The PDK used here is IHP SG13G2 with a modified .lib file: the timing, capacitance and power values were changed, while the .lef, .gds and wire RC files are unchanged. All results below are for the modified .lib, and differ from what the original PDK gives.

[src/rtl/scmp_bus_ctl.sv]
`default_nettype none
// +--------------------------------------------------------------------------+
// | Module      : scmp_bus_ctl                                               |
// | Description : SC/MP external bus-cycle controller. Arbitrates through    |
// |               the BREQ/ENIN/ENOUT chain and sequences NADS/NRDS/NWDS     |
// |               with NHOLD wait extension. Optional NHOLD watchdog is      |
// |               enabled by defining SCMP_BUS_TIMEOUT_EN.                   |
// | Revision    : 1.0 - initial release                                      |
// +--------------------------------------------------------------------------+
module scmp_bus_ctl #(
    parameter int ADS_CYC  = 2,
    parameter int STRB_CYC = 3,
    parameter int TIMEOUT  = 255
) (
    input  logic        clk,
    input  logic        rst_n,
    input  logic        start,
    input  logic        req_rd,
    input  logic        req_wr,
    input  logic [15:0] req_addr,
    input  logic [3:0]  req_flags,
    input  logic [7:0]  req_wdata,
    output logic        busy,
    output logic        done,
    output logic [7:0]  rdata,
    output logic        bus_err,
    output logic        breq_o,
    input  logic        enin,
    output logic        enout,
    input  logic        nhold_n,
    output logic        ads_n,
    output logic        rds_n,
    output logic        wds_n,
    output logic [15:0] addr_o,
    output logic [3:0]  flags_o,
    output logic        addr_oe,
    output logic [7:0]  dout,
    output logic        dout_oe,
    input  logic [7:0]  din
);

    localparam logic [2:0] c_ST_IDLE = 3'd0;
    localparam logic [2:0] c_ST_REQ  = 3'd1;
    localparam logic [2:0] c_ST_ADDR = 3'd2;
    localparam logic [2:0] c_ST_STRB = 3'd3;
    localparam logic [2:0] c_ST_REL  = 3'd4;

    localparam logic [3:0] c_ADS_LD  = 4'(ADS_CYC - 1);
    localparam logic [3:0] c_STRB_LD = 4'(STRB_CYC - 1);

    if (ADS_CYC < 1 || ADS_CYC > 15 || STRB_CYC < 1 || STRB_CYC > 15 ||
        TIMEOUT < 1 || TIMEOUT > 255) begin : g_param_check
        $error("scmp_bus_ctl: parameter out of range");
    end

    logic [2:0]  r_state;
    logic [2:0]  w_state_nxt;
    logic [3:0]  r_cnt;
    logic [15:0] r_addr;
    logic [3:0]  r_flags;
    logic [7:0]  r_wdata;
    logic        r_rd;
    logic [7:0]  r_rdata;
    logic        w_accept;
    logic        w_cnt_zero;
    logic        w_strb_fin;
    logic        w_abort;

    assign w_accept   = (r_state == c_ST_IDLE) && start && (req_rd || req_wr);
    assign w_cnt_zero = (r_cnt == 4'd0);
    assign w_strb_fin = (r_state == c_ST_STRB) && w_cnt_zero && nhold_n;

`ifdef SCMP_BUS_TIMEOUT_EN
    localparam logic [7:0] c_TMO_LIM = 8'(TIMEOUT);

    logic [7:0] r_tmo;
    logic       r_bus_err;

    assign w_abort = (r_state == c_ST_STRB) && w_cnt_zero && !nhold_n && (r_tmo == c_TMO_LIM);

    // r_tmo counts only the NHOLD extension cycles of the current bus cycle
    always_ff @(posedge clk or negedge rst_n) begin
        if (!rst_n) begin
            r_tmo     <= 8'd0;
            r_bus_err <= 1'b0;
        end else if (w_accept) begin
            r_tmo     <= 8'd0;
            r_bus_err <= 1'b0;
        end else if (w_abort) begin
            r_bus_err <= 1'b1;
        end else if ((r_state == c_ST_STRB) && w_cnt_zero && !nhold_n) begin
            r_tmo <= r_tmo + 8'd1;
        end
    end

    assign bus_err = r_bus_err;
`else
    assign w_abort = 1'b0;
    assign bus_err = 1'b0;
`endif

    always_ff @(posedge clk or negedge rst_n) begin
        if (!rst_n) begin
            r_state <= c_ST_IDLE;
        end else begin
            r_state <= w_state_nxt;
        end
    end

    always_comb begin
        w_state_nxt = r_state;
        busy        = 1'b0;
        done        = 1'b0;
        breq_o      = 1'b0;
        enout       = 1'b0;
        ads_n       = 1'b1;
        rds_n       = 1'b1;
        wds_n       = 1'b1;
        addr_oe     = 1'b0;
        dout_oe     = 1'b0;
        flags_o     = 4'd0;
        case (r_state)
            c_ST_IDLE: begin
                enout = enin;
                if (w_accept) w_state_nxt = c_ST_REQ;
            end
            c_ST_REQ: begin
                busy   = 1'b1;
                breq_o = 1'b1;
                if (enin) w_state_nxt = c_ST_ADDR;
            end
            c_ST_ADDR: begin
                busy    = 1'b1;
                breq_o  = 1'b1;
                addr_oe = 1'b1;
                ads_n   = 1'b0;
                flags_o = r_flags;
                if (w_cnt_zero) w_state_nxt = c_ST_STRB;
            end
            c_ST_STRB: begin
                busy    = 1'b1;
                breq_o  = 1'b1;
                addr_oe = 1'b1;
                rds_n   = !r_rd;
                wds_n   = r_rd;
                dout_oe = !r_rd;
                if (w_strb_fin || w_abort) w_state_nxt = c_ST_REL;
            end
            c_ST_REL: begin
                // strobes are released but address/data keep driving for hold time
                busy        = 1'b1;
                breq_o      = 1'b1;
                addr_oe     = 1'b1;
                dout_oe     = !r_rd;
                done        = 1'b1;
                w_state_nxt = c_ST_IDLE;
            end
            default: w_state_nxt = c_ST_IDLE;
        endcase
    end

    always_ff @(posedge clk or negedge rst_n) begin
        if (!rst_n) begin
            r_cnt   <= 4'd0;
            r_addr  <= 16'd0;
            r_flags <= 4'd0;
            r_wdata <= 8'd0;
            r_rd    <= 1'b0;
            r_rdata <= 8'd0;
        end else begin
            if (w_accept) begin
                r_addr  <= req_addr;
                r_flags <= req_flags;
                r_wdata <= req_wdata;
                r_rd    <= req_rd;
            end
            case (r_state)
                c_ST_REQ:  r_cnt <= c_ADS_LD;
                c_ST_ADDR: r_cnt <= w_cnt_zero ? c_STRB_LD : r_cnt - 4'd1;
                c_ST_STRB: if (!w_cnt_zero) r_cnt <= r_cnt - 4'd1;
                default:   ;
            endcase
            if (w_strb_fin && r_rd) r_rdata <= din;
        end
    end

    assign addr_o = r_addr;
    assign dout   = r_wdata;
    assign rdata  = r_rdata;

endmodule
`default_nettype wire

[config.mk]
export PLATFORM = ihp-sg13g2
export DESIGN_NAME = scmp_bus_ctl
export DESIGN_NICKNAME = d
export VERILOG_FILES = /design/src/rtl/scmp_bus_ctl.sv
export SDC_FILE = /design/constraint.sdc
export NUM_CORES = 1
export LEC_CHECK = 0
export ABC_AREA = 1
export BUFFER_PORTS_ARGS = -buffer_cell sg13g2_buf_4
export CAP_MARGIN = 10
export CELL_PAD_IN_SITES_DETAIL_PLACEMENT = 1
export CELL_PAD_IN_SITES_GLOBAL_PLACEMENT = 2
export CORE_ASPECT_RATIO = 0.7
export CORE_UTILIZATION = 34
export CTS_CLUSTER_SIZE = 4
export DETAILED_ROUTE_END_ITERATION = 8
export LIB_FILES = /design/modified/sg13g2_stdcell_typ_1p20V_25C.lib
export PLACE_DENSITY = 0.95
export SLEW_MARGIN = 20
export SYNTH_ARGS = -nofsm -noshare
export SYNTH_HDL_FRONTEND = slang
export SYNTH_SLANG_ARGS = --single-unit
[constraint.sdc]
create_clock -name clk -period 3.2 [get_ports clk]
set_clock_uncertainty 0.1 [all_clocks]
set_input_delay 0.48 -clock clk [delete_from_list [all_inputs] [get_ports clk]]
set_output_delay 0.48 -clock clk [all_outputs]
set_load 0.05 [all_outputs]
[ihp-sg13g2_excerpts/config.mk]
# Excerpt of ihp-sg13g2/config.mk
# A value set with ?= is a default, which the design's own settings replace.
export DONT_USE_CELLS += \
sg13g2_lgcp_1 \
sg13g2_sighold \
sg13g2_slgcp_1 \
sg13g2_dfrbp_2
export IO_PLACER_V ?= Metal2
export IO_PLACER_H ?= Metal3
export MIN_ROUTING_LAYER    ?= Metal2
export MAX_ROUTING_LAYER    ?= Metal5
[ihp-sg13g2_excerpts/tech.lef]
# Excerpt of ihp-sg13g2/lef/sg13g2_tech.lef
LAYER Metal2
  TYPE ROUTING ;
  DIRECTION VERTICAL ;
  PITCH 0.48 ;
  WIDTH 0.20 ;
END Metal2
LAYER Metal3
  TYPE ROUTING ;
  DIRECTION HORIZONTAL ;
  PITCH 0.42 ;
  WIDTH 0.20 ;
END Metal3
LAYER Metal4
  TYPE ROUTING ;
  DIRECTION VERTICAL ;
  PITCH 0.48 ;
  WIDTH 0.20 ;
END Metal4
LAYER Metal5
  TYPE ROUTING ;
  DIRECTION HORIZONTAL ;
  PITCH 0.42 ;
  WIDTH 0.20 ;
END Metal5
# Excerpt of ihp-sg13g2/lef/sg13g2_stdcell.lef
SITE CoreSite
  CLASS CORE ;
  SIZE 0.48 BY 3.78 ;
END CoreSite
[ihp-sg13g2_excerpts/setRC.tcl]
# Excerpt of ihp-sg13g2/setRC.tcl
# Resistance in kohm and capacitance in pF, per um of wire. Final timing uses extracted values instead.
set_layer_rc -layer Metal2 -resistance 2.53519E-03 -capacitance 1.69121E-04
set_layer_rc -layer Metal3 -resistance 1.54329E-03 -capacitance 1.82832E-04
set_layer_rc -layer Metal4 -resistance 6.31424E-04 -capacitance 1.66454E-04
set_layer_rc -layer Metal5 -resistance 6.84051E-04 -capacitance 8.57431E-05
set_wire_rc -signal -resistance 2.07259E-03 -capacitance 1.73072E-04
set_wire_rc -clock -resistance 2.48603E-03 -capacitance 1.44812E-04
[ihp-sg13g2_excerpts/modified/cells.lib]
/* modified .lib: these are not the original PDK's values */
/* Excerpt of the modified library that the flow read. Cells: for some kinds of gate, the type with
   the most instances after synthesis of run 1. Some cells of the worst setup path after synthesis
   of run 1 are included. Some of that path's arcs have their delay table, with only the index
   points near the path's slews and loads. The other tables are samples, cut to their first index
   points. Other cells, attributes and tables are omitted. */
/* /design/modified/sg13g2_stdcell_typ_1p20V_25C.lib (modified) */
library (sg13g2_stdcell_typ_1p20V_25C) {
  delay_model : table_lookup;
  capacitive_load_unit (1,pf);
  leakage_power_unit : "1pW";
  time_unit : "1ns";
  voltage_unit : "1V";
  input_threshold_pct_fall : 50;
  input_threshold_pct_rise : 50;
  nom_voltage : 1.2;
  output_threshold_pct_fall : 50;
  output_threshold_pct_rise : 50;
  slew_lower_threshold_pct_fall : 20;
  slew_lower_threshold_pct_rise : 20;
  slew_upper_threshold_pct_fall : 80;
  slew_upper_threshold_pct_rise : 80;
  power_lut_template (POWER_7x7ds1) {
    variable_1 : input_transition_time;
    variable_2 : total_output_net_capacitance;
  }
  lu_table_template (TIMING_DELAY_7x7ds1) {
    variable_1 : input_net_transition;
    variable_2 : total_output_net_capacitance;
  }
  power_lut_template (passive_POWER_7x1ds1) {
    variable_1 : input_transition_time;
  }
  cell (sg13g2_a21oi_1) {
    area : 9.072;
    cell_leakage_power : 78.9891;
    pin (Y) {
      direction : "output";
      function : "!((A1*A2)+B1)";
      max_capacitance : 0.3;
      timing () {
        related_pin : "A1";
        timing_sense : negative_unate;
        timing_type : combinational;
        cell_rise (TIMING_DELAY_7x7ds1) {
          index_1 ("0.0186, 0.0966, 0.174");
          index_2 ("0.001, 0.0234");
          values ( \
            "0.0600451, 0.22874", \
            "0.0929892, 0.270287", \
            "0.111023, 0.305219" \
          );
        }
      }
    }
    pin (A1) {
      direction : "input";
      capacitance : 0.00394824;
    }
    pin (A2) {
      direction : "input";
      capacitance : 0.00399483;
    }
    pin (B1) {
      direction : "input";
      capacitance : 0.00377056;
    }
  }
  cell (sg13g2_and2_1) {
    area : 9.072;
    cell_leakage_power : 78.4377;
    pin (X) {
      direction : "output";
      function : "(A*B)";
      max_capacitance : 0.3;
      timing () {
        related_pin : "A";
        timing_sense : positive_unate;
        timing_type : combinational;
        cell_rise (TIMING_DELAY_7x7ds1) {
          index_1 ("0.0186, 0.0966, 0.174");
          index_2 ("0.001, 0.0234, 0.039");
          values ( \
            "0.0470712, 0.0959082, 0.126937", \
            "0.0699259, 0.119454, 0.150429", \
            "0.0849238, 0.135038, 0.166174" \
          );
        }
      }
    }
    pin (A) {
      direction : "input";
      capacitance : 0.0029748;
    }
    pin (B) {
      direction : "input";
      capacitance : 0.00296726;
    }
  }
  cell (sg13g2_buf_1) {
    area : 7.2576;
    pin (X) {
      direction : "output";
      function : "A";
      max_capacitance : 0.3;
      timing () {
        related_pin : "A";
        timing_sense : positive_unate;
        timing_type : combinational;
        cell_rise (TIMING_DELAY_7x7ds1) {
          index_1 ("0.174, 0.3294");
          index_2 ("0.039, 0.0648");
          values ( \
            "0.180048, 0.240474", \
            "0.206796, 0.266949" \
          );
        }
      }
    }
    pin (A) {
      direction : "input";
      capacitance : 0.00242183;
    }
  }
  cell (sg13g2_buf_4) {
    area : 14.5152;
    cell_leakage_power : 263.136;
    pin (X) {
      direction : "output";
      function : "A";
      max_capacitance : 1.2;
    }
    pin (A) {
      direction : "input";
      capacitance : 0.0039613;
    }
  }
  cell (sg13g2_dfrbpq_1) {
    area : 48.9888;
    cell_leakage_power : 336.941;
    pin (Q) {
      direction : "output";
      function : "IQ";
      max_capacitance : 0.3;
      timing () {
        related_pin : "CLK";
        timing_sense : non_unate;
        timing_type : rising_edge;
        cell_fall (TIMING_DELAY_7x7ds1) {
          index_1 ("0.0186, 0.0966, 0.174");
          index_2 ("0.0234, 0.039, 0.0648");
          values ( \
            "0.238395, 0.277853, 0.342979", \
            "0.281412, 0.321027, 0.386119", \
            "0.310202, 0.349774, 0.414845" \
          );
        }
      }
    }
    pin (CLK) {
      direction : "input";
      capacitance : 0.00312974;
      internal_power () {
        rise_power (passive_POWER_7x1ds1) {
          index_1 ("0.0186, 0.0966, 0.174");
          values ( \
            "0.00806416, 0.00778216, 0.00780144" \
          );
        }
      }
    }
    pin (D) {
      direction : "input";
      capacitance : 0.00160417;
    }
    pin (RESET_B) {
      direction : "input";
      capacitance : 0.00574793;
    }
    ff (IQ,IQN) {
      clear : "RESET_B'";
      clocked_on : "CLK";
      next_state : "D";
    }
  }
  cell (sg13g2_inv_1) {
    area : 5.4432;
    cell_leakage_power : 51.0326;
    pin (Y) {
      direction : "output";
      function : "!(A)";
      max_capacitance : 0.3;
      internal_power () {
        related_pin : "A";
        rise_power (POWER_7x7ds1) {
          index_1 ("0.0186, 0.0966");
          index_2 ("0.001, 0.0234, 0.039");
          values ( \
            "0.00118433, 0.00152297, 0.00151832", \
            "0.00118398, 0.00133446, 0.00139426" \
          );
        }
      }
    }
    pin (A) {
      direction : "input";
      capacitance : 0.00335492;
    }
  }
  cell (sg13g2_inv_8) {
    area : 18.144;
    pin (Y) {
      direction : "output";
      function : "!(A)";
      max_capacitance : 2.4;
      timing () {
        related_pin : "A";
        timing_sense : negative_unate;
        timing_type : combinational;
        cell_rise (TIMING_DELAY_7x7ds1) {
          index_1 ("0.0186, 0.0966, 0.174");
          index_2 ("0.001, 0.1872, 0.312");
          values ( \
            "0.0186181, 0.0964758, 0.146011", \
            "0.0342565, 0.144797, 0.196336", \
            "0.0417278, 0.183156, 0.240681" \
          );
        }
      }
    }
    pin (A) {
      direction : "input";
      capacitance : 0.0262673;
    }
  }
  cell (sg13g2_mux2_1) {
    area : 18.144;
    cell_leakage_power : 172.437;
    pin (X) {
      direction : "output";
      function : "(!S*A0)+(S*A1)";
      max_capacitance : 0.3;
      timing () {
        related_pin : "A0";
        timing_sense : positive_unate;
        timing_type : combinational;
        cell_rise (TIMING_DELAY_7x7ds1) {
          index_1 ("0.0186, 0.0966, 0.174");
          index_2 ("0.001, 0.0234");
          values ( \
            "0.0645429, 0.122237", \
            "0.0935559, 0.151521", \
            "0.113299, 0.171994" \
          );
        }
      }
      internal_power () {
        related_pin : "S";
        rise_power (POWER_7x7ds1) {
          index_1 ("0.0186, 0.0966, 0.174");
          index_2 ("0.001, 0.0234, 0.039");
          values ( \
            "0.00707988, 0.00737675, 0.0073982", \
            "0.00700864, 0.00729045, 0.007336", \
            "0.0069843, 0.00721089, 0.00725894" \
          );
        }
      }
    }
    pin (A0) {
      direction : "input";
      capacitance : 0.00386496;
    }
    pin (A1) {
      direction : "input";
      capacitance : 0.00400961;
    }
    pin (S) {
      direction : "input";
      capacitance : 0.00701993;
    }
  }
  cell (sg13g2_nand2_1) {
    area : 7.2576;
    cell_leakage_power : 43.0602;
    pin (Y) {
      direction : "output";
      function : "!(A*B)";
      max_capacitance : 0.3;
    }
    pin (A) {
      direction : "input";
      capacitance : 0.00380943;
    }
    pin (B) {
      direction : "input";
      capacitance : 0.00393112;
    }
  }
  cell (sg13g2_nand3_1) {
    area : 9.072;
    pin (Y) {
      direction : "output";
      function : "!(A*B*C)";
      max_capacitance : 0.3;
      timing () {
        related_pin : "A";
        timing_sense : negative_unate;
        timing_type : combinational;
        cell_rise (TIMING_DELAY_7x7ds1) {
          index_1 ("0.0966, 0.174");
          index_2 ("0.0234, 0.039, 0.0648, 0.108");
          values ( \
            "0.177373, 0.237176, 0.333346, 0.493872", \
            "0.223141, 0.289835, 0.389622, 0.55063" \
          );
        }
      }
    }
    pin (A) {
      direction : "input";
      capacitance : 0.0038013;
    }
    pin (B) {
      direction : "input";
      capacitance : 0.00397253;
    }
    pin (C) {
      direction : "input";
      capacitance : 0.0039325;
    }
  }
  cell (sg13g2_nor2_1) {
    area : 7.2576;
    cell_leakage_power : 45.6079;
    pin (Y) {
      direction : "output";
      function : "!(A+B)";
      max_capacitance : 0.3;
      timing () {
        related_pin : "B";
        timing_sense : negative_unate;
        timing_type : combinational;
        cell_rise (TIMING_DELAY_7x7ds1) {
          index_1 ("0.0186, 0.0966");
          index_2 ("0.0234, 0.039, 0.0648");
          values ( \
            "0.228322, 0.350849, 0.552409", \
            "0.276336, 0.398998, 0.601335" \
          );
        }
      }
    }
    pin (A) {
      direction : "input";
      capacitance : 0.00337515;
    }
    pin (B) {
      direction : "input";
      capacitance : 0.00324016;
    }
  }
  cell (sg13g2_o21ai_1) {
    area : 9.072;
    cell_leakage_power : 54.4552;
    pin (Y) {
      direction : "output";
      function : "!((A1+A2)*B1)";
      max_capacitance : 0.3;
      timing () {
        related_pin : "A1";
        timing_sense : negative_unate;
        timing_type : combinational;
        cell_rise (TIMING_DELAY_7x7ds1) {
          index_1 ("0.0186, 0.0966, 0.174");
          index_2 ("0.001, 0.0234, 0.039");
          values ( \
            "0.0755309, 0.252699, 0.374012", \
            "0.107744, 0.289316, 0.410949", \
            "0.128689, 0.320654, 0.442733" \
          );
        }
      }
    }
    pin (A1) {
      direction : "input";
      capacitance : 0.00367499;
    }
    pin (A2) {
      direction : "input";
      capacitance : 0.00364125;
    }
    pin (B1) {
      direction : "input";
      capacitance : 0.0034985;
    }
  }
  cell (sg13g2_tielo) {
    area : 7.2576;
    cell_leakage_power : 26.6101;
    pin (L_LO) {
      direction : "output";
      function : "0";
    }
  }
  cell (sg13g2_xnor2_1) {
    area : 14.5152;
    cell_leakage_power : 122.703;
    pin (Y) {
      direction : "output";
      function : "!(A^B)";
      max_capacitance : 0.3;
      timing () {
        related_pin : "A";
        timing_sense : non_unate;
        timing_type : combinational;
        cell_rise (TIMING_DELAY_7x7ds1) {
          index_1 ("0.0186, 0.0966");
          index_2 ("0.001, 0.0234, 0.039");
          values ( \
            "0.0576599, 0.1976, 0.292928", \
            "0.0868541, 0.231698, 0.327412" \
          );
        }
      }
    }
    pin (A) {
      direction : "input";
      capacitance : 0.00713967;
    }
    pin (B) {
      direction : "input";
      capacitance : 0.00646215;
    }
  }
}
(results with the modified .lib)
# After elaboration in Yosys (flattened, before gate mapping)
# Index checks and enable logic that the tools add are counted.
# classes
n_reduce_logical	15
n_addsub	1
eq_ne	9
mux	17
# op_table
op	n
two-way mux 3 bit	4
two-way mux 4 bit	3
case mux 3 bit (4 select lines)	1
case mux 4 bit (3 select lines)	1
!= test 2 bit, second input constant	5
two-way mux 1 bit	8
equality test 3 x 2 -> 1 bit, second input constant	2
logical AND 1 bit	5
zero test 4 bit	1
AND reduction 4 bit	1
OR reduction 4 bit	1
subtractor 4 x 1 -> 4 bit, second input constant	1
equality test 3 x 1 -> 1 bit, second input constant	1
equality test 3 bit, second input constant	1
zero test 3 bit	1
nonzero test 3 bit	1
OR reduction 3 bit	1
AND reduction 2 bit	1
OR reduction 2 bit	1
zero test 1 bit	1
logical OR 1 bit	1
# word_totals
ff_bits	44
output_inout_bits	46
wordCells	49

# Logic depth before layout (Yosys ltp)
# Gate-level depths: netlist of run 1.
# logic_depth
ltp_word	5
mapped_depth	8

# Least setup slack after synthesis of run 1
# No wires, ideal clock.
# synth_path
kind	register -> output
start	register r_state[1]
end	output busy
t_arrival_ps	1614
stages_incl_launch_ff	7
n_path_buf	1
setup_slack_ps	1006
path_cell_list	dfrbpq_1 -> inv_8 -> nand2_1 -> nor2_1 -> inv_1 -> nand3_1 -> buf_1
# synth_between
elab_chain_len	3
elab_cells_between_ends	6
classes_between	eq/ne: 4; mux: 1; reduce/logical: 1
# synth_rtl
item	line	rtl
start, declared	56	logic [2:0] r_state;
start signal, assigned	104	r_state <= c_ST_IDLE;
start signal, assigned	106	r_state <= w_state_nxt;
equality test 3 x 2 -> 1 bit (tied with other cells)	--	
OR reduction 4 bit (no source line) (*)	--	
two-way mux 1 bit (*)	--	
end, declared	23	output logic busy,
# Mark *: on every way between the ends. The rest lies on a longest branch, timed or not.

# Final worst setup path of run 1
# layout_path
start	register r_state[0]
end	output dout_oe
# layout_between
elab_chain_len	3
elab_cells_between_ends	4
classes_between	eq/ne: 2; mux: 1; reduce/logical: 1
# layout_rtl
item	line	rtl
equality test 3 x 2 -> 1 bit / equality test 3 bit (equally long branches)	122	case (r_state)
OR reduction 2 bit (no source line) (*)	--	
two-way mux 1 bit (*)	--	
end, declared	38	output logic dout_oe,
# Marked as above.

# The excerpt's cells in the synthesized netlist of run 1
# synth_cell_usage
cell	n	total_area_um2
dfrbpq_1	44	2155.5
mux2_1	33	598.8
inv_1	21	114.3
nor2_1	14	101.6
nand2_1	10	72.6
and2_1	8	72.6
a21oi_1	7	63.5
o21ai_1	6	54.4
buf_4	2	29.0
buf_1	2	14.5
inv_8	1	18.1
xnor2_1	1	14.5
nand3_1	1	9.1
tielo	1	7.3
other types (8)	19	215.9
all cells	170	3541.7

# Worst setup path after synthesis of run 1, arc by arc
# No wires, ideal clock.
# synth_launch
kind	register -> output
launch_clk_at_ns	0.0000
# synth_path_arcs
cell	pins	edge_in_out	in_slew_ns	load_cap_pF	cell_delay_ns	t_out_ns
dfrbpq_1	CLK -> Q	rise -> fall	0.0000	0.0258	0.2342	0.2342
inv_8	A -> Y	fall -> rise	0.0978	0.0229	0.0474	0.2816
nand2_1	B -> Y	rise -> fall	0.0377	0.0069	0.0890	0.3706
nor2_1	B -> Y	fall -> rise	0.0773	0.0534	0.5000	0.8707
inv_1	A -> Y	rise -> fall	0.6100	0.0110	0.1882	1.0588
nand3_1	A -> Y	fall -> rise	0.1511	0.0524	0.3257	1.3846
buf_1	A -> X	rise -> rise	0.3130	0.0500	0.2296	1.6142
# synth_capture
t_arrival_ns	1.6142
t_required_ns	2.6200
setup_slack_ns	1.0058

(results with the modified .lib)
==> results by group, run 1 <==
Timing
  – Actual slew at the worst max-slew pin: ~230 ps
  – Relative slew slack: 90.8%
  – Count of pins over their slew limit: 0
  – Final Critical Period: 1740 ps
  – Final hold viol count: 0
  – Fmax: ~0.58 GHz
  – Pins over their fanout limit: 0
  – Setup violations, final: 0
  – Setup TNS: 0 ps
  – Hold slack: between 200 and 250 ps
  – RSZ-0062 raised after global routing: no
  – Period Utilization, post-route: roughly 54%

Run status
  – Status: finished clean

Clock tree
  – Clock buffer count from CTS: 9
  – Clk buf depth: 2
  – Htree depth: 3
  – Clk root buf: buf_4
  – Clk Latency, worst-skew pair: between 150 and 200 ps
  – CTS Hold Buffers Added: 0
  – Resized cells post-CTS: 0
  – Clk pin slew, worst setup/hold paths: 40 ps
  – CTS tree: built
  – Clock sinks: 44
  – Post-CTS setup buffer count: 0

Placement
  – Final Wtd Congestion: 0.535
  – Detailed placer's ending HPWL: about 6400 um
  – IO Port Bufs: 87

Route
  – Metal4 wire len: 0 um
  – Drt total wl: ~7400 um
  – Via/cell ratio: 5.12
  – Via count: between 1k and 1.5k
  – Post-route DRC violation count: 0
  – Wire per inst: around 27 um
  – Initial drt markers: 16
  – ANT nets after route: 0
  – DR pass1 iterations: 4
  – Routed Metal2 length: between 3000 and 4000 um
  – WL Metal3: between 3000 and 4000 um

Die
  – Core ar.: 0.0101 mm2
  – Die Footprint: approximately 0.019 mm2
  – I/O pins: between 80 and 90
  – Row cnt: 22
  – Initial core utilization: roughly a third
  – Die Y: 120 um
  – Chip Width: 157 um
  – Well-Tap Cells: 0

Layout
  – Core Util, Final: between 40% and 50%
  – Antenna diode instance count: 0
  – Layout fillers: ~650
  – Area grow syn2layout: 40.0%
  – Final nets: approximately 320
  – Share of cells above drive strength 1: between 30% and 40%

Global routing
  – GRT Resource Usage Total: 5.49%
  – Grt peak-use layer: Metal2
  – Largest net degree at the start of global routing: 9
  – Initial antenna violation count: 0
  – Vias in the first global route: 1644
  – Metal3 Use GR: under 10%
  – First-pass GRT wire length: 11500 um
  – Grt total ovfl: 0
  – Metal2 GRT Util: approximately an eighth
  – Metal4 Use GR: 0%

Setup path
  – Crit Path Class: reg2out
  – CP max-delay cell: dfrbpq_1
  – Worst path bufs/invs: 3
  – Worst path top cell family by delay: buffers and inverters
  – CP peak stage delay: 230 ps
  – Crit Path Max Fanout: 4
  – CP startpoint kind: register
  – Crit path DAT: 1160 ps
  – CP Capture Type: primary output
  – Worst path most repeated cell: inv_1
  – CP required: roughly 2600 ps
  – Worst path cell trace: inv_1 -> nand2_1 -> nor2_1 -> inv_1 -> o21ai_1 -> buf_4

Synth
  – Number of library cell types mapped by synthesis: 22
  – Synthesized cell area: roughly 0.0035 mm2
  – Yosys top cell by area: dfrbpq_1
  – #FFs+latches synth: 44
  – Post-synth top flop: dfrbpq_1
  – Top-count cell post-synth: dfrbpq_1
  – Yosys warnings: 1
  – Top-area cell type share of the netlist area: about 60%
  – Synth top area cells: dfrbpq_1, mux2_1, inv_1, nor2_1, and2_1
  – Register area share after synthesis: roughly three fifths
  – Synth Net Count: around 210
  – Gate Count Post-Synth: 170
  – Mean Syn Cell Area: approximately 21 um2
  – Synth cell count leaders: dfrbpq_1, mux2_1, inv_1

Power
  – Total power: between 2 and 2.5 mW
  – Power Dens Cells: 440 mW/mm2
  – Leak Pwr: ~170 nW
  – Worst VDD drop: 4.86 mV

Job
  – Max-capacitance violation count: 0

Worst hold path
  – Worst Hold Class: reg2reg
[stage by stage]
| stage | instance area [um2] | instances | worst slack (ps) |
|---|---|---|---|
| floorplan | 3540 | 170 | 1010 |
| global placement | 4810 | 262 | 1550 |
| detailed placement | 4810 | 262 | 1520 |
| CTS | 4960 | 275 | 1450 |
| global route | 4960 | 275 | 1320 |
| finish | 4960 | 275 | 1460 |
[power by group]
| part | switching [mW] | internal, mW |
|---|---|---|
| registers | 0.109 | 0.802 |
| logic | 0.741 | 0.342 |
| clock network | 0.123 | 0.0631 |
[layout by cell type (no fill, tap or decap), drive strengths merged]
| master | netlist | layout |
|---|---|---|
| tielo | 1 | 1 |
| o21ai | 6 | 6 |
| mux2 | 33 | 33 |
| nor2b | 1 | 1 |
| dfrbpq | 44 | 44 |
| xnor2 | 1 | 1 |
| buf | 7 | 108 |
| and3 | 5 | 5 |
| and2 | 11 | 11 |
| inv | 22 | 26 |
| nand2b | 4 | 4 |
| a21oi | 7 | 7 |
| nand3 | 1 | 1 |
| nor2 | 17 | 17 |
| nand2 | 10 | 10 |
[cell type report]
| cell class | count | area, um2 | share of cell area, % |
|---|---|---|---|
| clock buffer | 9 | 131 | 2.63 |
| inverter | 22 | 132 | 2.67 |
| timing repair buffer | 99 | 1350 | 27.2 |
| clock inverter | 4 | 21.8 | 0.439 |
| sequential | 44 | 2160 | 43.5 |
| multi-input combinational | 96 | 1160 | 23.4 |
| tie | 1 | 7.26 | 0.146 |
[cells by family (layout without fill, tap and decap cells)]
group | count (synthesis) | in the layout | share of synthesized area (%)
AOI/OAI and AO/OA | 13 | 13 | 3.33
xor gates and xnor gates | 1 | 1 | 0.410
buffers and inverters | 29 | 134 | 6.15
DFF | 44 | 44 | 60.9
muxes | 33 | 33 | 16.9
other | 1 | 1 | 0.205
and+or+nand+nor | 49 | 49 | 12.1
[flip-flops by register name, summed over array words and instances, names as in the netlist]
register / cells
rdata: 8
addr_o: 16
r_flags: 4
dout: 8
r_cnt: 4
r_rd: 1
r_state: 3
[worst paths after layout]
check | startpoint | depth (start not counted) | to | slack (ps)
min in group asynchronous | rst_n | 1 | addr_o[4] | 400
max reg2reg | r_state[0] | 6 | addr_o[0] | 1870
max in group asynchronous | rst_n | 3 | r_state[0] | 2200
min | dout[0] | 1 | dout[0] | 240
max | r_state[0] | 6 | dout_oe | 1460
min reg2reg | dout[0] | 1 | dout[0] | 240
[per-layer routing]
metal,share of wire [%],up-vias
Metal4,0,0
Metal5,0,-
Metal3,47,0
Metal2,53,620
Metal1,-,789
(Power assumes the default switching activity.)
==> run 2: changes to the inputs <==
--- a/config.mk
+++ b/config.mk
@@ -5,17 +5,17 @@
 export SDC_FILE = /design/constraint.sdc
 export NUM_CORES = 1
 export LEC_CHECK = 0
-export ABC_AREA = 1
+export ABC_AREA = 0
 export BUFFER_PORTS_ARGS = -buffer_cell sg13g2_buf_4
 export CAP_MARGIN = 10
 export CELL_PAD_IN_SITES_DETAIL_PLACEMENT = 1
 export CELL_PAD_IN_SITES_GLOBAL_PLACEMENT = 2
 export CORE_ASPECT_RATIO = 0.7
-export CORE_UTILIZATION = 34
+export CORE_UTILIZATION = 32
 export CTS_CLUSTER_SIZE = 4
 export DETAILED_ROUTE_END_ITERATION = 8
 export LIB_FILES = /design/modified/sg13g2_stdcell_typ_1p20V_25C.lib
-export PLACE_DENSITY = 0.95
+export PLACE_DENSITY = 0.91
 export SLEW_MARGIN = 20
 export SYNTH_ARGS = -nofsm -noshare
 export SYNTH_HDL_FRONTEND = slang
==> constraint.sdc (replaced) <==
create_clock -name clk -period 1.82 [get_ports clk]
set_clock_uncertainty 0.1 [all_clocks]
set_input_delay 0.273 -clock clk [delete_from_list [all_inputs] [get_ports clk]]
set_output_delay 0.273 -clock clk [all_outputs]
set_load 0.05 [all_outputs]
(results with the modified .lib)
==> run 2 against run 1 <==
Against the previous run:
- utilization is 1.5 points lower
- critical path depth is 2 lower
- final area is 1.5% lower
- clock-buffer cell count stayed put
- worst hold slack worse by 92 ps
- sequential power is 78% higher
- routed wire length is 7.3% higher
- synthesized cell count is 14% lower
- setup slack worse by 1400 ps
- non-clock buffer count is 4 higher
==> results by group, run 2 <==
Worst hold path
  – Worst Hold Class: in2reg

Setup path
  – Crit Path Max Fanout: 7
  – Crit Path Class: reg2out
  – CP required: between 1000 and 1500 ps
  – CP Capture Type: primary output
  – Crit path DAT: 1360 ps
  – CP startpoint kind: register

Global routing
  – First-pass GRT wire length: around 12000 um
  – GRT Resource Usage Total: approximately 6%
  – Initial antenna violation count: 0
  – Largest net degree at the start of global routing: 9
  – Grt total ovfl: 0
  – Vias in the first global route: 1631

Layout
  – Final nets: roughly 300
  – Most frequent cells in the layout: buf_4, dfrbpq_1, mux2_1
  – Non-Filler Instances: roughly 250
  – Antenna diode instance count: 0
  – Area grow syn2layout: 42.7%
  – Post-Layout Inst Area: 0.00488 mm2
  – Most common cell after layout, fill and taps aside: buf_4
  – Max reg flops: 16
  – Share of cells above drive strength 1: a little over two fifths

Synth
  – Mux contribution to synthesized area: 19.6%
  – Simple-gate share of the synthesized area: a little under 9%
  – Yosys top cell by area: dfrbpq_1
  – Register area share after synthesis: between 60 and 70%
  – Mean Syn Cell Area: 23.5 um2
  – Gate Count Post-Synth: between 100 and 150
  – Synth cell count leaders: dfrbpq_1, mux2_1, o21ai_1
  – Synth Net Count: 189
  – Number of library cell types mapped by synthesis: 25
  – Post-synth top flop: dfrbpq_1
  – Main combinational cell family by area after synthesis: multiplexers
  – Compound-Gate Fraction of Synth Area: ~4.3%
  – Synthesized cell area: about 0.0034 mm2
  – Synth top area cells: dfrbpq_1, mux2_1, o21ai_1, inv_1, nor4_2
  – Top-count cell post-synth: dfrbpq_1
  – Top-area cell type share of the netlist area: approximately 63%
  – Yosys warnings: 1
  – #FFs+latches synth: 44
  – XOR/XNOR Fraction of Synth Area: less than 1%

Timing
  – Pins over their fanout limit: 0
  – Final hold viol count: 0
  – Final Critical Period: 1730 ps
  – Fmax: around 0.58 GHz
  – RSZ-0062 raised after global routing: no
  – Actual slew at the worst max-slew pin: approximately 270 ps
  – Period Utilization, post-route: a little over nine tenths
  – Relative slew slack: between 80% and 90%
  – Setup violations, final: 0
  – Setup TNS: 0 ps
  – Count of pins over their slew limit: 0
  – Hold slack: approximately 150 ps

Die
  – Well-Tap Cells: 0
  – Row cnt: 22
  – Initial core utilization: around 33%
  – I/O pins: 89
  – Chip Width: 159 um
  – Core ar.: between 0.01 and 0.015 mm2
  – Die Footprint: between 0.015 and 0.02 mm2
  – Die Y: around 120 um

Route
  – Drt total wl: 7960 um
  – Via/cell ratio: 5.48
  – ANT nets after route: 0
  – Via count: roughly 1.4k
  – Wire per inst: about 31 um
  – Initial drt markers: 35
  – Post-route DRC violation count: 0
  – DR pass1 iterations: 4

Clock tree
  – Resized cells post-CTS: 0
  – Clock buffer count from CTS: 9
  – CTS Hold Buffers Added: 0
  – Clock sinks: 44
  – Htree depth: 3
  – Post-CTS setup buffer count: 0
  – Clk Latency, worst-skew pair: around 190 ps
  – Clk buf depth: 2
  – Clk pin slew, worst setup/hold paths: around 40 ps
  – CTS tree: built
  – Clk root buf: buf_4

Power
  – Power Dens Cells: 757 mW/mm2
  – Leak Pwr: roughly 180 nW
  – Worst VDD drop: between 8 and 9 mV

Placement
  – IO Port Bufs: 87
  – Final Wtd Congestion: ~0.56
  – Detailed placer's ending HPWL: 6620 um
  – Dpl cell area: 0.00473 mm2
  – Placed Instances: 241

Run status
  – Status: finished clean

Job
  – Max-capacitance violation count: 0
[run 2: changes by cell type after synthesis, moves of 4 or more]
cell and delta:
and3_1 -4, inv_1 -13, nand2_1 -5, o21ai_1 +5, a21oi_1 -4, mux2_1 +4, and2_1 -4, nor2_1 -11
nor3_1 +4
[run 2: stage by stage]
stage,total power [mW],setup slack [ps],util [%]
after floorplan,2.78,21.2,-
after global placement,3.37,281,46.1
after detailed placement,3.40,229,46.1
after CTS,3.75,107,47.6
after global routing,3.91,15.2,47.6
final,3.70,91.8,47.6
[run 2: cells by family (layout without fill, tap and decap cells)]
kind of cell,after synthesis,count (layout)
other,1,1
muxes,37,37
and+or+nand+nor,31,31
buffers and inverters,16,124
AOI/OAI and AO/OA,16,16
DFF,44,44
xor gates and xnor gates,1,1
[run 2: worst max-delay path: stages (launching register included)]
cell      delay, ps
dfrbpq_1        310
nor2b_2         310
nand2_1         230
a21oi_1         170
buf_4           140
[run 2: layer usage]
metal	wire length [um]	share of wire (%)	global-route usage, %
Metal2	3700	47	12.3
Metal3	4200	53	11.2
Metal4	56	0.70	0.124
Metal5	0	0	0
[run 2: worst paths after layout]
kind,startpoint,endpoint,slack (ps),cells past startpoint
hold reg to reg,r_flags[3],r_flags[3],240,1
hold / removal,req_addr[4],addr_o[4],150,2
setup reg to reg,r_state[1],rdata[4],190,5
setup / recovery,r_state[1],dout_oe,90,4
min in group asynchronous,rst_n,rdata[4],180,1
max in group asynchronous,rst_n,dout[6],990,3
[run 2: area by class of cell]
class / count / area [um2]
fillers: 653 / 5370
inverters: 8 / 43.5
clock buffers: 9 / 131
clock inverters: 4 / 21.8
flip-flops and latches: 44 / 2160
repair buffers: 103 / 1390
multi-input cells: 85 / 1140
tie cells: 1 / 7.26
[run 2: where the power goes]
part	total, mW	switching (mW)	internal (mW)
sequential	1.62	0.222	1.40
combinational	1.74	1.19	0.552
clock	0.340	0.228	0.111
==> run 3: changes to the inputs <==
--- a/config.mk
+++ b/config.mk
@@ -16,6 +16,7 @@
 export DETAILED_ROUTE_END_ITERATION = 8
 export LIB_FILES = /design/modified/sg13g2_stdcell_typ_1p20V_25C.lib
 export PLACE_DENSITY = 0.91
+export SETUP_SLACK_MARGIN = 0.3
 export SLEW_MARGIN = 20
 export SYNTH_ARGS = -nofsm -noshare
 export SYNTH_HDL_FRONTEND = slang
(results with the modified .lib)
==> run 3 against run 2 <==
Against the previous run:
- utilization up 0.96 points
- die area unchanged
- largest power group unchanged
- sequential share of layout area down 0.79 points
- global-route usage about the same
- fmax up 16%
- setup slack better by 240 ps
- critical path depth unchanged
- flip-flop and latch count unchanged
- power up 1.6%
- routed wire length up 2.0%
==> results by group, run 3 (synthesized netlist as in run 2, its figures left out) <==
Global routing
  – GRT Resource Usage Total: a little under 6%
  – Metal4 Use GR: 0%
  – Metal3 Use GR: about a tenth
  – Largest net degree at the start of global routing: 9
  – Vias in the first global route: approximately 1.7k
  – Initial antenna violation count: 0
  – First-pass GRT wire length: approximately 12000 um
  – Grt total ovfl: 0
  – Grt peak-use layer: Metal2
  – Metal2 GRT Util: 13.6%

Placement
  – Final Wtd Congestion: ~0.55
  – IO Port Bufs: between 80 and 90
  – Placed Instances: around 240
  – Detailed placer's ending HPWL: 6550 um

Die
  – Row cnt: 22
  – Initial core utilization: approximately a third
  – Chip Width: 159 um
  – Die Footprint: just under 0.02 mm2
  – Well-Tap Cells: 0
  – Core ar.: between 0.01 and 0.015 mm2
  – I/O pins: 89
  – Die Y: 122 um

Worst hold path
  – Hold path start: din[1]
  – Worst Hold Class: in2reg

Power
  – Leak Pwr: ~180 nW
  – Switch share: 44.5%
  – Clock network power share: under 10%
  – Internal: between 2 and 2.5 mW
  – Power Dens Cells: 754 mW/mm2
  – Sequential power share: about 43%
  – Worst VDD drop: 9.18 mV
  – Switching power: about 1.7 mW
  – Logic pwr share: between 40% and 50%

Timing
  – Count of pins over their slew limit: 0
  – Final Critical Period: 1480 ps
  – Pins over their fanout limit: 0
  – Actual slew at the worst max-slew pin: approximately 260 ps
  – Relative slew slack: about nine tenths
  – Setup TNS: 0 ps
  – Period Utilization, post-route: roughly 80%
  – RSZ-0062 raised after global routing: yes
  – Fmax: 0.673 GHz
  – Setup violations, final: 0
  – Final hold viol count: 0

Route
  – ANT nets after route: 0
  – Routed Metal2 length: 4020 um
  – DR pass1 iterations: 4
  – Wire per inst: 30.9 um
  – Initial drt markers: 30
  – WL Metal3: around 4100 um
  – Post-route DRC violation count: 0
  – Via count: between 1k and 1.5k
  – Via/cell ratio: about 5.6
  – Drt total wl: around 8000 um
  – Metal4 wire len: 15 um

Layout
  – Share of cells above drive strength 1: roughly 44%
  – Max reg flops: 16
  – Core Util, Final: between 40% and 50%
  – Layout fillers: ~650
  – Final nets: just over 300
  – Most common cell after layout, fill and taps aside: buf_4
  – Non-Filler Instances: around 260
  – Area grow syn2layout: 45.5%
  – Antenna diode instance count: 0
  – Most frequent cells in the layout: buf_4, dfrbpq_1, mux2_1

Setup path
  – CP Capture Type: primary output
  – CP required: 1450 ps
  – CP startpoint kind: register
  – Critical path launch point: r_state[1]
  – Reg2reg start: r_cnt[0]
  – Crit Path Class: reg2out
  – Crit path DAT: roughly 1100 ps
  – Crit Path Max Fanout: 7

Clock tree
  – Clk buf depth: 2
  – Clock buffer count from CTS: 9
  – CTS tree: built
  – Clk Latency, worst-skew pair: 200 ps
  – Clock sinks: 44
  – Clk pin slew, worst setup/hold paths: 40 ps
  – Htree depth: 3
  – Clk root buf: buf_4

Job
  – Max-capacitance violation count: 0

Run status
  – Status: finished clean
-- run 3: cell types whose count changed in the layout (fill, tap and decap cells not counted), sizes merged --
| cell | change |
|---|---|
| buf | +9 |
-- run 3: critical path: stages, from the launching register on --
cell      delay, ps
dfrbpq_2        270
nor2b_2         230
nand2_2         150
a21oi_2         130
buf_4           130
-- run 3: power groups by stage --
stage	combinational [mW]	clock, mW	sequential, mW
2_1_floorplan	0.684	0	2.11
3_3_place_gp	1.75	0	1.63
3_5_place_dp	1.77	0	1.63
4_1_cts	1.80	0.359	1.63
5_1_grt	1.90	0.401	1.66
6_report	1.79	0.348	1.62
-- run 3: worst paths after layout --
path	endpoint	slack [ps]	depth (start not counted)
setup / recovery	dout_oe	340	4
hold / removal	rdata[1]	140	2
setup reg to reg	rdata[2]	420	5
hold reg to reg	addr_o[3]	240	1
max in group asynchronous	addr_o[12]	960	3
min in group asynchronous	r_flags[0]	160	1
-- run 3: what timing repair did --
item,CTS,global route
hold buffers,0,0
setup buffers,4,4
resized for setup,3,5
pin swaps,1,2
endpoints found under the setup margin,16,19
-- run 3: stage by stage --
stage	instance area [um2]	hold slack (ps)	worst slack [ps]	power, mW
after floorplan	3440	214	88.1	2.80
after global placement	4750	224	380	3.38
after detailed placement	4750	228	293	3.40
after CTS	4940	134	285	3.78
after global routing	4980	119	248	3.96
final	4980	141	335	3.75
-- run 3: final cells by class --
type                    count  area, um2  area share (%)
flip-flops and latches     44       2160            43.3
repair buffers            112       1450            29.1
multi-input cells          85       1160            23.4
clock buffers               9        131            2.62
inverters                   8       47.2           0.947
clock inverters             4       21.8           0.437
tie cells                   1       7.26           0.146
-- run 3: layer usage --
| metal | up-vias | part of all wire [%] |
|---|---|---|
| Metal1 | 768 | - |
| Metal2 | 685 | 49 |
| Metal3 | 8 | 50 |
| Metal4 | 0 | 0.18 |
| Metal5 | - | 0 |
